<file path="src/rtl/tlc_pkg.sv">
// Shared types and helpers for the two-way traffic light controller.
// State encodings, per-state lamp vectors, phase durations and the phase order.
package tlc_pkg;

  typedef enum logic [2:0] {
    A_GRN  = 3'd0,
    A_YEL  = 3'd1,
    RED_AB = 3'd2,
    B_GRN  = 3'd3,
    B_YEL  = 3'd4,
    RED_BA = 3'd5
  } tlc_state_e;

  typedef struct packed {
    logic r;
    logic g;
    logic y;
  } lamp_t;

  typedef struct packed {
    lamp_t a;
    lamp_t b;
  } lamp_pair_t;

  localparam lamp_t LAMP_RED = 3'b100;
  localparam lamp_t LAMP_GRN = 3'b010;
  localparam lamp_t LAMP_YEL = 3'b001;

  // Unused encodings fall back to all-red so no decode can ever show a green.
  function automatic lamp_pair_t lamps_of(input tlc_state_e s);
    lamp_pair_t lp;
    lp.a = LAMP_RED;
    lp.b = LAMP_RED;
    case (s)
      A_GRN:   lp.a = LAMP_GRN;
      A_YEL:   lp.a = LAMP_YEL;
      B_GRN:   lp.b = LAMP_GRN;
      B_YEL:   lp.b = LAMP_YEL;
      default: ;
    endcase
    return lp;
  endfunction

  function automatic int unsigned dur(input tlc_state_e s, input int unsigned g,
                                      input int unsigned y, input int unsigned r);
    int unsigned d;
    case (s)
      A_GRN, B_GRN: d = g;
      A_YEL, B_YEL: d = y;
      default:      d = r;
    endcase
    return d;
  endfunction

  function automatic tlc_state_e next_of(input tlc_state_e s);
    tlc_state_e n;
    case (s)
      A_GRN:   n = A_YEL;
      A_YEL:   n = RED_AB;
      RED_AB:  n = B_GRN;
      B_GRN:   n = B_YEL;
      B_YEL:   n = RED_BA;
      default: n = A_GRN;
    endcase
    return n;
  endfunction

  function automatic int unsigned max3(input int unsigned x, input int unsigned y,
                                       input int unsigned z);
    int unsigned m;
    m = (x > y) ? x : y;
    return (m > z) ? m : z;
  endfunction

endpackage

</file>
<file path="src/rtl/tlc_phase_timer.sv">
// Loadable down-counter timing one light phase; o_zero marks the last cycle of the phase.
module tlc_phase_timer #(
  parameter int         W       = 2,
  parameter logic [W-1:0] RST_VAL = '0
) (
  input  logic         clk,
  input  logic         rst_n,
  input  logic         i_load,
  input  logic [W-1:0] i_load_val,
  input  logic         i_dec,
  output logic         o_zero
);

  logic [W-1:0] r_cnt;

  always_ff @(posedge clk or negedge rst_n) begin
    if (!rst_n) begin
      r_cnt <= RST_VAL;
    end else if (i_load) begin
      r_cnt <= i_load_val;
    end else if (i_dec) begin
      r_cnt <= r_cnt - 1'b1;
    end
  end

  assign o_zero = (r_cnt == '0);

endmodule

</file>
<file path="src/rtl/traffic_light_ctrl.sv">
// Fixed-time two-way traffic light FSM with all-red guard phases between greens.
// Optional TLC_SENSOR_EN adds b_req: A green is extended until E-W traffic waits.
module traffic_light_ctrl
  import tlc_pkg::*;
#(
  parameter int unsigned GREEN_CYC  = 30,
  parameter int unsigned YELLOW_CYC = 15,
  parameter int unsigned ALLRED_CYC = 2
) (
  input  logic       clk,
  input  logic       rst_n,
  input  logic       en,
`ifdef TLC_SENSOR_EN
  input  logic       b_req,
`endif
  output logic       ar,
  output logic       ag,
  output logic       ay,
  output logic       br,
  output logic       bg,
  output logic       by,
  output logic [2:0] phase,
  output logic       phase_start
);

  localparam int unsigned MAX_CYC = max3(GREEN_CYC, YELLOW_CYC, ALLRED_CYC);
  localparam int          TW      = (MAX_CYC > 1) ? $clog2(MAX_CYC) : 1;
  localparam logic [TW-1:0] RST_TMR = TW'(ALLRED_CYC - 1);

  tlc_state_e    r_state;
  lamp_pair_t    r_lamps;
  logic          r_phase_start;

  tlc_state_e    w_next;
  lamp_pair_t    w_lamps;
  logic          w_zero;
  logic          w_hold;
  logic          w_adv;
  logic          w_dec;
  logic [TW-1:0] w_load_val;

  tlc_phase_timer #(
    .W       (TW),
    .RST_VAL (RST_TMR)
  ) u_timer (
    .clk        (clk),
    .rst_n      (rst_n),
    .i_load     (w_adv),
    .i_load_val (w_load_val),
    .i_dec      (w_dec),
    .o_zero     (w_zero)
  );

  // Timer expiry moves the FSM; a held A green parks the timer at zero.
  always_comb begin
    w_hold     = 1'b0;
`ifdef TLC_SENSOR_EN
    w_hold     = (r_state == A_GRN) && !b_req;
`endif
    w_adv      = en && w_zero && !w_hold;
    w_dec      = en && !w_zero;
    w_next     = w_adv ? next_of(r_state) : r_state;
    w_load_val = TW'(dur(next_of(r_state), GREEN_CYC, YELLOW_CYC, ALLRED_CYC) - 1);
    w_lamps    = lamps_of(w_next);
  end

  // Lamps decode the next state so they switch on the same edge as phase.
  always_ff @(posedge clk or negedge rst_n) begin
    if (!rst_n) begin
      r_state       <= RED_BA;
      r_lamps       <= lamps_of(RED_BA);
      r_phase_start <= 1'b0;
    end else begin
      r_state       <= w_next;
      r_lamps       <= w_lamps;
      r_phase_start <= w_adv;
    end
  end

  assign ar          = r_lamps.a.r;
  assign ag          = r_lamps.a.g;
  assign ay          = r_lamps.a.y;
  assign br          = r_lamps.b.r;
  assign bg          = r_lamps.b.g;
  assign by          = r_lamps.b.y;
  assign phase       = r_state;
  assign phase_start = r_phase_start;

endmodule

</file>
<file path="config.mk">
export PLATFORM = ihp-sg13g2
export DESIGN_NAME = traffic_light_ctrl
export DESIGN_NICKNAME = d
export VERILOG_FILES = /design/src/rtl/tlc_pkg.sv /design/src/rtl/tlc_phase_timer.sv /design/src/rtl/traffic_light_ctrl.sv
export SDC_FILE = /design/constraint.sdc
export NUM_CORES = 1
export LEC_CHECK = 0
export BUFFER_PORTS_ARGS = -buffer_cell sg13g2_buf_4
export CAP_MARGIN = 15
export CORE_AREA = 22 22 85 88
export CTS_BUF_LIST = sg13g2_buf_4
export CTS_CLUSTER_SIZE = 6
export DETAILED_ROUTE_END_ITERATION = 10
export DIE_AREA = 0 0 107 110
export GPL_ROUTABILITY_DRIVEN = 0
export PLACE_DENSITY_LB_ADDON = 0.1
export SETUP_SLACK_MARGIN = 0.5
export SLEW_MARGIN = 20
export SYNTH_ARGS = -nofsm -noshare
export SYNTH_HDL_FRONTEND = slang
export SYNTH_SLANG_ARGS = --single-unit
</file>
<file path="constraint.sdc">
create_clock -name clk -period 1.1 [get_ports clk]
set_clock_uncertainty 0.1 [all_clocks]
set_input_delay 0.055 -clock clk [delete_from_list [all_inputs] [get_ports clk]]
set_output_delay 0.055 -clock clk [all_outputs]
set_load 0.02 [all_outputs]
</file>
<file path="ihp-sg13g2_excerpts/config.mk">
# Excerpt of ihp-sg13g2/config.mk
# The design's config.mk overrides what is set with ?=.
export DONT_USE_CELLS += \
sg13g2_lgcp_1 \
sg13g2_sighold \
sg13g2_slgcp_1 \
sg13g2_dfrbp_2
export IO_PLACER_V ?= Metal2
export IO_PLACER_H ?= Metal3
export CORE_MARGIN ?= 17.5
export PLACE_DENSITY ?= 0.65
export MIN_ROUTING_LAYER    ?= Metal2
export MAX_ROUTING_LAYER    ?= Metal5
</file>
<file path="ihp-sg13g2_excerpts/tech.lef">
# Excerpt of ihp-sg13g2/lef/sg13g2_tech.lef
LAYER Metal2
  TYPE ROUTING ;
  DIRECTION VERTICAL ;
  PITCH 0.48 ;
  WIDTH 0.20 ;
END Metal2
LAYER Metal3
  TYPE ROUTING ;
  DIRECTION HORIZONTAL ;
  PITCH 0.42 ;
  WIDTH 0.20 ;
END Metal3
LAYER Metal4
  TYPE ROUTING ;
  DIRECTION VERTICAL ;
  PITCH 0.48 ;
  WIDTH 0.20 ;
END Metal4
LAYER Metal5
  TYPE ROUTING ;
  DIRECTION HORIZONTAL ;
  PITCH 0.42 ;
  WIDTH 0.20 ;
END Metal5
# Excerpt of ihp-sg13g2/lef/sg13g2_stdcell.lef
SITE CoreSite
  CLASS CORE ;
  SIZE 0.48 BY 3.78 ;
END CoreSite
</file>
<file path="ihp-sg13g2_excerpts/setRC.tcl">
# Excerpt of ihp-sg13g2/setRC.tcl
# Resistance in kohm and capacitance in pF, per um of wire. Final timing uses extracted values instead.
set_layer_rc -layer Metal2 -resistance 2.53519E-03 -capacitance 1.69121E-04
set_layer_rc -layer Metal3 -resistance 1.54329E-03 -capacitance 1.82832E-04
set_layer_rc -layer Metal4 -resistance 6.31424E-04 -capacitance 1.66454E-04
set_layer_rc -layer Metal5 -resistance 6.84051E-04 -capacitance 8.57431E-05
set_wire_rc -signal -resistance 2.07259E-03 -capacitance 1.73072E-04
set_wire_rc -clock -resistance 2.48603E-03 -capacitance 1.44812E-04
</file>
<file path="ihp-sg13g2_excerpts/cells.lib">
/* Excerpt of the cell library that the flow read, with its values unchanged. It holds, for a
   selection of cell families, the type with the most instances after synthesis (run 1). It also
   covers part of the worst setup path after synthesis (run 1). Some of that path's arcs have their
   delay table, with only the index points near the path's slews and loads. Where several tables fit
   an arc's edges, the slowest sets its delay; tables that set no delay on this path are left out.
   Everything else is left out. */
/* ihp-sg13g2/lib/sg13g2_stdcell_typ_1p20V_25C.lib */
library (sg13g2_stdcell_typ_1p20V_25C) {
  delay_model : table_lookup;
  capacitive_load_unit (1,pf);
  leakage_power_unit : "1pW";
  time_unit : "1ns";
  voltage_unit : "1V";
  nom_temperature : 25;
  nom_voltage : 1.2;
  operating_conditions (sg13g2_stdcell_typ_1p20V_25C) {
    process : 1;
    temperature : 25;
    voltage : 1.2;
  }
  lu_table_template (TIMING_DELAY_7x7ds1) {
    variable_1 : input_net_transition;
    variable_2 : total_output_net_capacitance;
  }
  cell (sg13g2_buf_8) {
    area : 23.5872;
    pin (X) {
      direction : "output";
      function : "A";
      timing () {
        related_pin : "A";
        timing_sense : positive_unate;
        timing_type : combinational;
        cell_fall (TIMING_DELAY_7x7ds1) {
          index_1 ("0.0186, 0.0966");
          index_2 ("0.001, 0.1872");
          values ( \
            "0.0630408, 0.128584", \
            "0.100198, 0.166951" \
          );
        }
      }
    }
    pin (A) {
      direction : "input";
      capacitance : 0.00856578;
    }
  }
  cell (sg13g2_dfrbpq_1) {
    area : 48.9888;
    cell_leakage_power : 510.516;
    pin (Q) {
      direction : "output";
      function : "IQ";
      timing () {
        related_pin : "CLK";
        timing_sense : non_unate;
        timing_type : rising_edge;
        cell_fall (TIMING_DELAY_7x7ds1) {
          index_1 ("0.0186, 0.0966, 0.174");
          index_2 ("0.001, 0.0234, 0.039");
          values ( \
            "0.154285, 0.209118, 0.243731", \
            "0.191894, 0.246853, 0.281603", \
            "0.217177, 0.272107, 0.306819" \
          );
        }
      }
    }
    pin (CLK) {
      direction : "input";
      capacitance : 0.00276968;
    }
    pin (D) {
      direction : "input";
      capacitance : 0.00141962;
    }
    pin (RESET_B) {
      direction : "input";
      capacitance : 0.00508666;
    }
    ff (IQ,IQN) {
      clear : "RESET_B'";
      clocked_on : "CLK";
      next_state : "D";
    }
  }
  cell (sg13g2_mux2_1) {
    area : 18.144;
    pin (X) {
      direction : "output";
      function : "(!S*A0)+(S*A1)";
      timing () {
        related_pin : "S";
        timing_sense : negative_unate;
        timing_type : combinational;
        when : "(A0 * !A1)";
        cell_fall (TIMING_DELAY_7x7ds1) {
          index_1 ("0.0966, 0.174");
          index_2 ("0.001, 0.0234");
          values ( \
            "0.171992, 0.237997", \
            "0.193266, 0.259153" \
          );
        }
      }
    }
    pin (A0) {
      direction : "input";
      capacitance : 0.00278055;
    }
    pin (A1) {
      direction : "input";
      capacitance : 0.00288461;
    }
    pin (S) {
      direction : "input";
      capacitance : 0.00505031;
    }
  }
  cell (sg13g2_nor3_1) {
    area : 9.072;
    cell_leakage_power : 95.0841;
    pin (Y) {
      direction : "output";
      function : "!(A+B+C)";
    }
    pin (A) {
      direction : "input";
      capacitance : 0.00301098;
    }
    pin (B) {
      direction : "input";
      capacitance : 0.00302226;
    }
    pin (C) {
      direction : "input";
      capacitance : 0.00289876;
    }
  }
  cell (sg13g2_o21ai_1) {
    area : 9.072;
    cell_leakage_power : 126.64;
    pin (Y) {
      direction : "output";
      function : "!((A1+A2)*B1)";
      timing () {
        related_pin : "A2";
        timing_sense : negative_unate;
        timing_type : combinational;
        cell_rise (TIMING_DELAY_7x7ds1) {
          index_1 ("0.0186, 0.0966");
          index_2 ("0.001, 0.0234, 0.039");
          values ( \
            "0.0584838, 0.216364, 0.323736", \
            "0.0878974, 0.251992, 0.359716" \
          );
        }
      }
    }
    pin (A1) {
      direction : "input";
      capacitance : 0.00337155;
    }
    pin (A2) {
      direction : "input";
      capacitance : 0.0033406;
    }
    pin (B1) {
      direction : "input";
      capacitance : 0.00320963;
    }
  }
  cell (sg13g2_or3_1) {
    area : 12.7008;
    pin (X) {
      direction : "output";
      function : "(A+B+C)";
      timing () {
        related_pin : "B";
        timing_sense : positive_unate;
        timing_type : combinational;
        cell_fall (TIMING_DELAY_7x7ds1) {
          index_1 ("0.0186, 0.0966");
          index_2 ("0.001, 0.0234");
          values ( \
            "0.128107, 0.203094", \
            "0.156272, 0.231527" \
          );
        }
      }
    }
    pin (A) {
      direction : "input";
      capacitance : 0.00259423;
    }
    pin (B) {
      direction : "input";
      capacitance : 0.00252763;
    }
    pin (C) {
      direction : "input";
      capacitance : 0.00240308;
    }
  }
}
</file>
## The excerpt's cells in the synthesized netlist (run 1)

Cells by type:

| library cell | number | area (µm²) |
|---|---|---|
| dfrbpq_1 | 15 | 734.8 |
| o21ai_1 | 8 | 72.6 |
| nor3_1 | 5 | 45.4 |
| mux2_1 | 3 | 54.4 |
| buf_8 | 1 | 23.6 |
| or3_1 | 1 | 12.7 |
| other types (21) | 41 | 422.7 |
| all cells | 74 | 1366.2 |

## Worst setup path after synthesis (run 1), arc by arc

Ideal clock, no wire load.

- Path kind: reg-to-reg
- Launch clock arrival: 0.0000 ns

Arc by arc:

| library cell | timing arc | edge in and out | input slew (ns) | output load (pF) | cell delay (ns) | arrival at the output (ns) |
|---|---|---|---|---|---|---|
| dfrbpq_1 | CLK -> Q | rise -> fall | 0.0000 | 0.0171 | 0.1846 | 0.1846 |
| or3_1 | B -> X | fall -> fall | 0.0605 | 0.0084 | 0.1681 | 0.3527 |
| buf_8 | A -> X | fall -> fall | 0.0505 | 0.0294 | 0.0883 | 0.4411 |
| o21ai_1 | A2 -> Y | fall -> rise | 0.0276 | 0.0102 | 0.1272 | 0.5682 |
| mux2_1 | S -> X | rise -> fall | 0.1422 | 0.0014 | 0.1858 | 0.7540 |

- Arrival: 0.7540 ns
- Required time: 0.8781 ns
- Slack: 0.1241 ns

==> impl_metrics.yaml, run 1 <==
synth:
  synthCells: 74
  ys_top_cells_by_area: "dfrbpq_1 54%, o21ai_1 5.3%, mux2_1 4.0%"
  yosysUniqueCellTypes: 27
  syn_nets: 77
  avgSynthCellArea_sq_um: 18.5
  yosys.area.top_type: "dfrbpq_1"
  synthesis.area_sq_um: 1370
  yosysWarnings: 1
  synth-seq-cells: 15
  synth_top_area_frac: 0.538
  seq_area_frac_synth: 0.538
run_status:
  violations: "negative hold slack"
  status: "complete, but fails checks"
cts:
  htreeDepth: 2
  cts.path.max_buffers: 2
  root_buffer: "buf_4"
  cts_tree: "built"
  cts.sinks: 15
  clk_pin_slew_worst_paths_ns: 0.04
  clk_latency_ns: 0.19
  cts_buffers: 5
floorplanning:
  die_area_sq_um: 11800
  io_pins: 13
  placementRows: 17
  core_sq_um: 4040
  start_util: 0.338
  dieHeight_microns: 110
  chipWidth_microns: 107
  nWellTaps: 0
timing:
  tns_ns: 0
  slew_headroom: 0.918
  clock.fmax_mhz: 992
  finalSetupViolations: 0
  timing_hold_violations_final: 8
  post-route-min-period_ns: 1.01
  min_period_over_period: 0.917
  report.final.slew_viol_count: 0
  holdWs_ns: -0.0136
  rsz0062_at_grt: "true"
  worst_pin_slew_ns: 0.205
  drv_fanout: 0
power_and_ir_drop:
  vdd_drop_max_mv: 9.57
  p_leak_nw: 141
  power_per_cell_area_nw_per_um2: 1430
setup_path:
  critPathSlowestCell: "or4_1"
  crit_fanout: 5
  rr_startpoint: "u_timer.r_cnt[4]"
  slowest_delay_ns: 0.22
  crit_start: "u_timer.r_cnt[4]"
  startpoint_type: "flip-flop"
  arrival_ns: 0.96
  worstSetupPathType: "reg -> reg"
  required_ns: 1.05
  end_kind: "flip-flop"
  crit_chain: "or3_2, buf_2, or4_1, o21ai_1"
flow_run:
  maxCapViolCount: 0
grt:
  overflow: 0
  grt_pass1_wl_mm: 4.52
  antenna_found_initial: 0
  first_global_vias: 694
  grt_usage: 0.0373
  grt_max_degree: 9
layout:
  final_core_util: 0.491
  final_nets: 121
  stdcell_count: 118
  syn2layout_area_growth_pct: 45.2
  diodes: 0
  drive_above_1_share: 0.415
  fin_area_sq_um: 1980
  n_fill_cell: 253
hold_path:
  hp-class: "in -> async"
placement:
  dp.cells: 90
  numPortBuffers: 12
  dpl_cell_area_sq_um: 1570
  place_hpwl_mm: 1.75
drt:
  wl_per_cell_microns: 23.9
  route.detailed.drc: 0
  viasPerCell: 5.61
  routed_wl_mm: 2.82
  ant_nets: 0
  first_iter_violations: 86
  firstDrtPassIters: 4
  vias: 662
repair_timing:
action                                  4_1_cts  5_1_grt
gates resized for setup                      28        7
endpoints found under the hold margin         8        8
endpoints found under the setup margin       25       25
pin swaps                                     7        6
setup buffers                                17        4
cells in the mapped netlist (all sizes together):
| cell | n |
|---|---|
| nand3 | 1 |
| inv | 5 |
| nor2 | 3 |
| a21o | 1 |
| nand2b | 2 |
| a22oi | 1 |
| o21ai | 8 |
| nor3 | 5 |
| and4 | 1 |
| xnor2 | 1 |
| or4 | 3 |
| nand3b | 1 |
| dfrbpq | 15 |
| buf | 4 |
| xor2 | 3 |
| or3 | 4 |
| a21oi | 1 |
| nand2 | 5 |
| and3 | 2 |
| nand4 | 1 |
| mux2 | 3 |
| and2 | 1 |
| nor2b | 3 |
layer usage:
| layer | up-vias | GRT usage | routed length [microns] | part of all wire |
|---|---|---|---|---|
| Metal2 | 300 | 0.0989 | 1550 | 0.55 |
| Metal4 | 0 | 0 | 48 | 0.017 |
| Metal5 | - | 0 | 0 | 0 |
| Metal1 | 354 | - | - | - |
| Metal3 | 8 | 0.0551 | 1220 | 0.43 |
critical path: cells and delay by family, from the launching register on:
kind,cells,cell delay (ns)
compound gates,1,0.05
buf+inv,1,0.10
flops,1,0.19
simple gates,2,0.43
state kept, by name, indices dropped and copies added, names as in the netlist:
| signal | cells |
|---|---|
| u_timer.r_cnt | 5 |
| phase | 3 |
| ag | 1 |
| ar | 1 |
| ay | 1 |
| bg | 1 |
| br | 1 |
| by | 1 |
| phase_start | 1 |
cell usage in the layout, fill, tap and decap left out, drive strengths merged:
master,Yosys,layout
nor2,3,3
dfrbpq,15,15
a21oi,1,1
buf,4,46
o21ai,8,8
a22oi,1,1
nor3,5,5
a21o,1,1
xnor2,1,1
and2,1,1
nand3b,1,1
and4,1,1
nor2b,3,3
nand3,1,1
or3,4,4
inv,5,7
nand2b,2,2
or4,3,3
nand2,5,5
and3,2,2
mux2,3,3
xor2,3,3
nand4,1,1
cell type report:
type / count / area, sq um / share of cell area
multi-input combinational: 50 / 566 / 0.285
clock buffer: 5 / 72.6 / 0.0366
sequential: 15 / 755 / 0.381
clock inverter: 2 / 10.9 / 0.00549
inverter: 5 / 41.7 / 0.0210
timing repair buffer: 41 / 537 / 0.271
power by group:
group / switching [W] / internal (W) / total (W)
Sequential: 0.000128 / 0.00109 / 0.00122
Combinational: 0.000573 / 0.000743 / 0.00132
Clock: 0.000135 / 0.000172 / 0.000306
path summary, 6_finish.rpt:
check                                        end  slack [ns]  depth (start not counted)
worst max-delay path                          ar        0.09                          4
worst min-delay path            u_timer.r_cnt[2]       -0.01                          1
worst max register to register                ar        0.09                          4
worst min register to register  u_timer.r_cnt[3]        0.22                          2
max in group asynchronous                     by        0.72                          2
min in group clk                u_timer.r_cnt[0]           0                          3
metrics by stage:
stage                     power (W)  worst slack [ns]
after detailed placement    0.00209            0.0641
final                       0.00285            0.0917
after CTS                   0.00277             0.118
after floorplan             0.00177             0.135
after global placement      0.00208            0.0555
after global routing        0.00302            0.0269
kinds of logic after synthesis:
kind of cell / synth area share
multiplexers: 0.0398
AO/OA/AOI/OAI: 0.0770
AND/OR/NAND/NOR: 0.244
flip-flops: 0.538
XOR/XNOR: 0.0425
buffers and inverters: 0.0584
(Power assumes the default switching activity.)
==> run 2: changes to the inputs <==
--- a/config.mk
+++ b/config.mk
@@ -15,7 +15,7 @@
 export GPL_ROUTABILITY_DRIVEN = 0
 export PLACE_DENSITY_LB_ADDON = 0.1
 export SETUP_SLACK_MARGIN = 0.5
-export SLEW_MARGIN = 20
+export SLEW_MARGIN = 40
 export SYNTH_ARGS = -nofsm -noshare
 export SYNTH_HDL_FRONTEND = slang
 export SYNTH_SLANG_ARGS = --single-unit
==> constraint.sdc (replaced) <==
create_clock -name clk -period 1.1 [get_ports clk]
set_clock_uncertainty 0.1 [all_clocks]
set_input_delay 0.11 -clock clk [delete_from_list [all_inputs] [get_ports clk]]
set_output_delay 0.11 -clock clk [all_outputs]
set_load 0.02 [all_outputs]
==> run 2 against run 1 <==
The run now ends clean; non-clock buffer count shrank 3; routed wire length shrank 5.0%; combinational power shrank 5%; clock-buffer cell count stayed put; via count up 1.4%; first-iteration DRC count shrank 56%; worst hold slack improved by 0.060 ns; utilization is 0.31 points lower; worst setup slack better by 0.013 ns; highest routed layer unchanged.
==> impl_metrics.yaml, run 2 (synthesis results as in run 1) <==
floorplanning:
  placementRows: 17
  core_sq_um: 4040
  nWellTaps: 0
  dieHeight_microns: 110
  start_util: 0.338
  io_pins: 13
  die_area_sq_um: 11800
  chipWidth_microns: 107
grt:
  first_global_vias: 649
  gr-usage-metal2: 0.0846
  grt_max_degree: 9
  overflow: 0
  grtUsagemetal3: 0.0532
  use_metal4: 0
  grt_usage: 0.0336
  antenna_found_initial: 0
  grt_pass1_wl_mm: 4.18
  busiest_layer: "Metal2"
timing:
  slew_headroom: 0.921
  report.final.slew_viol_count: 0
  drv_fanout: 0
  timing_hold_violations_final: 0
  holdWs_ns: 0.0464
  post-route-min-period_ns: 0.995
  clock.fmax_mhz: 1000
  worst_pin_slew_ns: 0.197
  finalSetupViolations: 0
  setup_slack_ns: 0.105
  rsz0062_at_grt: "true"
  tns_ns: 0
  min_period_over_period: 0.905
layout:
  largest-register: "u_timer.r_cnt"
  syn2layout_area_growth_pct: 44.2
  drive_above_1_share: 0.397
  final_common_cell: "buf_1"
  n_fill_cell: 245
  diodes: 0
  most-common-layout-cells: "16 x buf_1, 13 x buf_8, 9 x dfrbpq_2, 9 x buf_4, 8 x o21ai_1"
  final_nets: 118
  largest_reg_flops: 5
hold_path:
  hp-class: "in -> async"
placement:
  post-place-ws_ns: 0.0396
  place_hpwl_mm: 1.82
  numPortBuffers: 12
drt:
  vias: 671
  wl_per_cell_microns: 23.1
  firstDrtPassIters: 4
  first_iter_violations: 38
  routed_wl_mm: 2.68
  ant_nets: 0
  viasPerCell: 5.78
  route.detailed.drc: 0
setup_path:
  required_ns: 1.07
  end_kind: "flip-flop"
  crit_fanout: 4
  arrival_ns: 0.97
  worstSetupPathType: "reg -> reg"
  startpoint_type: "flip-flop"
power_and_ir_drop:
  power_w: 0.00278
  power_per_cell_area_nw_per_um2: 1410
  p_leak_nw: 143
  vdd_drop_max_mv: 6.31
flow_run:
  maxCapViolCount: 0
cts:
  cts_tree: "built"
  clk_pin_slew_worst_paths_ns: 0.04
  htreeDepth: 2
  clk_latency_ns: 0.18
  cts_buffers: 5
  root_buffer: "buf_4"
  cts.sinks: 15
  cts.path.max_buffers: 2
run_status:
  status: "completed"
==> run 2: cell types whose count changed in the layout (fill, tap and decap cells not counted), moves of 2 or more <==
cell / delta
buf_1: -3
buf_2: -2
buf_4: +2
dfrbpq_1: +2
dfrbpq_2: -2
==> run 2: final timing paths <==
kind	cells past startpoint	start	endpoint	slack [ns]
min in group clk	3	en	u_timer.r_cnt[1]	0.05
worst min-delay path	1	rst_n	u_timer.r_cnt[0]	0.05
worst max-delay path	5	u_timer.r_cnt[4]	bg	0.10
worst max register to register	5	u_timer.r_cnt[4]	bg	0.10
max in group asynchronous	2	rst_n	phase_start	0.65
worst min register to register	2	phase[2]	ar	0.28
==> run 2: final cells by class <==
class / count / area, sq um / share of cell area
clock buffers: 5 / 72.6 / 0.0368
inverters: 5 / 38.1 / 0.0193
repair buffers: 38 / 526 / 0.267
multi-input cells: 50 / 566 / 0.287
clock inverters: 3 / 16.3 / 0.00829
flip-flops and latches: 15 / 751 / 0.381
==> run 2: through the flow <==
stage	instances	util	instance area [sq um]
floorplan	74	-	1380
global placement	91	0.392	1580
detailed placement	91	0.392	1580
CTS	111	0.468	1890
global route	116	0.488	1970
finish	116	0.488	1970
==> run 2: layer usage <==
metal | routed length, microns | part of all wire | up-vias
Metal2 | 1470 | 0.55 | 306
Metal5 | 0 | 0 | -
Metal1 | - | - | 350
Metal3 | 1150 | 0.43 | 15
Metal4 | 60 | 0.022 | 0
==> run 2: where the power goes <==
part           switching (W)  internal (W)
Clock               0.000139      0.000175
Sequential          0.000122       0.00109
Combinational       0.000545      0.000712
==> run 2: repair_timing <==
action,4_1_cts,5_1_grt
resized for setup,23,7
setup endpoints to repair,25,25
hold buffers,0,0
setup buffers,12,5
pin swaps,7,9
==> run 2: critical path, cell delays in order, from the launching register on <==
cell and delay, ns:
dfrbpq_2 0.20, or3_1 0.18, buf_2 0.10, buf_1 0.06, or3_2 0.16, and3_1 0.09
==> run 3: changes to the inputs <==
--- a/config.mk
+++ b/config.mk
@@ -18,4 +18,5 @@
 export SLEW_MARGIN = 40
 export SYNTH_ARGS = -nofsm -noshare
 export SYNTH_HDL_FRONTEND = slang
+export SYNTH_HIERARCHICAL = 1
 export SYNTH_SLANG_ARGS = --single-unit
==> run 3 against run 2 <==
First-iteration DRC count shrank 71%; non-clock buffer count shrank 1; largest power group is now sequential cells; highest routed layer unchanged; combinational power shrank 23%; critical endpoint is now u_timer/r_cnt[4]; power shrank 13%; flip-flop and latch count is the same; critical path depth grew 3; final area shrank 1.7%.
==> impl_metrics.yaml, run 3 <==
run_status:
  status: "completed"
synth:
  yosysUniqueCellTypes: 24
  synthesis.area_sq_um: 1370
  synthCells: 81
  synth-seq-cells: 15
  yosys.area.top_type: "dfrbpq_1"
  synth_top_area_frac: 0.537
  yosysWarnings: 4
  syn_nets: 84
  yosysMostFrequentCell: "dfrbpq_1"
  ys_top_cells_by_area: "dfrbpq_1 54%, o21ai_1 7.3%, a21oi_1 4.0%"
  ys.flop_type: "dfrbpq_1"
  ys_top_cells_by_count: "15 x dfrbpq_1, 11 x o21ai_1, 7 x nand2_1, 6 x a21oi_1"
  avgSynthCellArea_sq_um: 16.9
  seq_area_frac_synth: 0.537
drt:
  ant_nets: 0
  wl_metal2_mm: 1.43
  wl_metal3_mm: 1.08
  firstDrtPassIters: 3
  route.detailed.drc: 0
  dr_wl_metal4_microns: 12
  viasPerCell: 5.32
  wl_per_cell_microns: 20.7
  routed_wl_mm: 2.52
  vias: 649
  first_iter_violations: 11
placement:
  dp.cells: 105
  place_hpwl_mm: 1.77
  numPortBuffers: 12
  dpl_cell_area_sq_um: 1640
power_and_ir_drop:
  power_per_cell_area_nw_per_um2: 1260
  p_leak_nw: 141
  vdd_drop_max_mv: 5.04
  power_w: 0.00243
cts:
  cts_buffers: 5
  clk_pin_slew_worst_paths_ns: 0.04
  cts.path.max_buffers: 2
  htreeDepth: 2
  cts_tree: "built"
  root_buffer: "buf_4"
  clk_latency_ns: 0.18
  cts.sinks: 15
  ctsHoldBuffers: 0
layout:
  final_common_cell: "buf_1"
  stdcell_count: 122
  fin_area_sq_um: 1940
  n_fill_cell: 259
  most-common-layout-cells: "19 x buf_1, 11 x o21ai_1, 10 x buf_8"
  diodes: 0
  final_nets: 126
  largest-register: "u_timer/r_cnt"
  final_core_util: 0.480
  largest_reg_flops: 5
  seqCellArea_sq_um: 746
  drive_above_1_share: 0.361
  multi_input_area_sq_um: 599
  syn2layout_area_growth_pct: 41.6
setup_path:
  path_common_cell: "buf_1"
  worstSetupPathType: "reg -> reg"
  crit_fanout: 2
  critPathSlowestCell: "or4_1"
  required_ns: 1.06
  arrival_ns: 1.05
  slowest_delay_ns: 0.21
  end_kind: "flip-flop"
  crit_chain: "nand2b_1, buf_1, buf_1, buf_1, buf_1, buf_1, or4_1, nand3_1"
  startpoint_type: "flip-flop"
timing:
  timing_hold_violations_final: 0
  finalSetupViolations: 0
  rsz0062_at_grt: "true"
  slew_headroom: 0.934
  min_period_over_period: 0.988
  post-route-min-period_ns: 1.09
  clock.fmax_mhz: 920
  report.final.slew_viol_count: 0
  worst_pin_slew_ns: 0.167
  drv_fanout: 0
grt:
  antenna_found_initial: 0
  grt_max_degree: 9
  overflow: 0
  first_global_vias: 682
  grt_pass1_wl_mm: 4.15
  grt_usage: 0.0341
floorplanning:
  start_util: 0.339
  die_area_sq_um: 11800
  io_pins: 13
  placementRows: 17
  nWellTaps: 0
  dieHeight_microns: 110
  chipWidth_microns: 107
  core_sq_um: 4040
flow_run:
  maxCapViolCount: 0
hold_path:
  hp-class: "in -> async"
[run 3: cell count changes in the layout (fill, tap and decap cells not counted), moves of 3 or more]
| cell | change |
|---|---|
| a21oi_2 | +4 |
| or3_2 | -3 |
| dfrbpq_1 | +3 |
| nor3_1 | -3 |
| o21ai_1 | +3 |
| nor2_1 | +3 |
| buf_1 | +3 |
| buf_8 | -3 |
| nand3_1 | +3 |
| and2_1 | +3 |
| dfrbpq_2 | -3 |
[run 3: metrics by stage]
step / hold WS [ns] / worst slack, ns / TNS (ns)
2_1_floorplan: 0.107 / 0.0252 / 0
3_3_place_gp: 0.221 / -0.00228 / -0.00228
3_5_place_dp: 0.231 / 0.00859 / 0
4_1_cts: 0.0442 / 0.0394 / 0
5_1_grt: 0.0397 / -0.0326 / -0.176
6_report: 0.0450 / 0.0136 / 0
[run 3: power by group]
group | switching, W | internal [W]
clock | 0.000131 | 0.000169
combinational | 0.000452 | 0.000512
sequential | 0.000112 | 0.00106
total | 0.000694 | 0.00174
[run 3: metal layers]
layer / global-route usage / share of wire
Metal5: 0 / 0
Metal2: 0.0870 / 0.57
Metal3: 0.0532 / 0.43
Metal4: 0 / 0.0048
[run 3: worst paths after layout]
path	from	to	slack (ns)	depth (start not counted)
worst max-delay path	u_timer/r_cnt[2]	u_timer/r_cnt[4]	0.01	8
worst min-delay path	rst_n	phase[2]	0.04	1
worst max register to register	u_timer/r_cnt[2]	u_timer/r_cnt[4]	0.01	8
worst min register to register	phase[2]	phase[2]	0.23	2
max in group asynchronous	rst_n	by	0.65	2
min in group clk	en	phase_start	0.12	4
[run 3: cells by family (layout without fill, tap and decap cells)]
| group | count (synthesis) | count (layout) | synth area share |
|---|---|---|---|
| and+or+nand+nor | 34 | 34 | 0.225 |
| DFF | 15 | 15 | 0.537 |
| buffers and inverters | 8 | 49 | 0.0517 |
| AOI/OAI and AO/OA | 20 | 20 | 0.141 |
| muxes | 1 | 1 | 0.0133 |
| xor gates and xnor gates | 3 | 3 | 0.0318 |
[run 3: final cells by class]
class / instances / area share
flip-flops and latches: 15 / 0.385
multi-input cells: 58 / 0.309
repair buffers: 37 / 0.239
clock buffers: 5 / 0.0375
inverters: 6 / 0.0272
clock inverters: 1 / 0.00281
[run 3: worst max-delay path, delay by kind of cell, from the launching register on]
kind / cells / cell delay, ns
AND/OR/NAND/NOR: 3 / 0.35
buffers and inverters: 5 / 0.33
flip-flops: 1 / 0.19
[run 3: repair_timing]
item	4_1_cts	5_1_grt
setup endpoints to repair	25	25
setup buffers	10	1
gates resized for setup	26	3
pin swaps	5	3
cloned	0	0
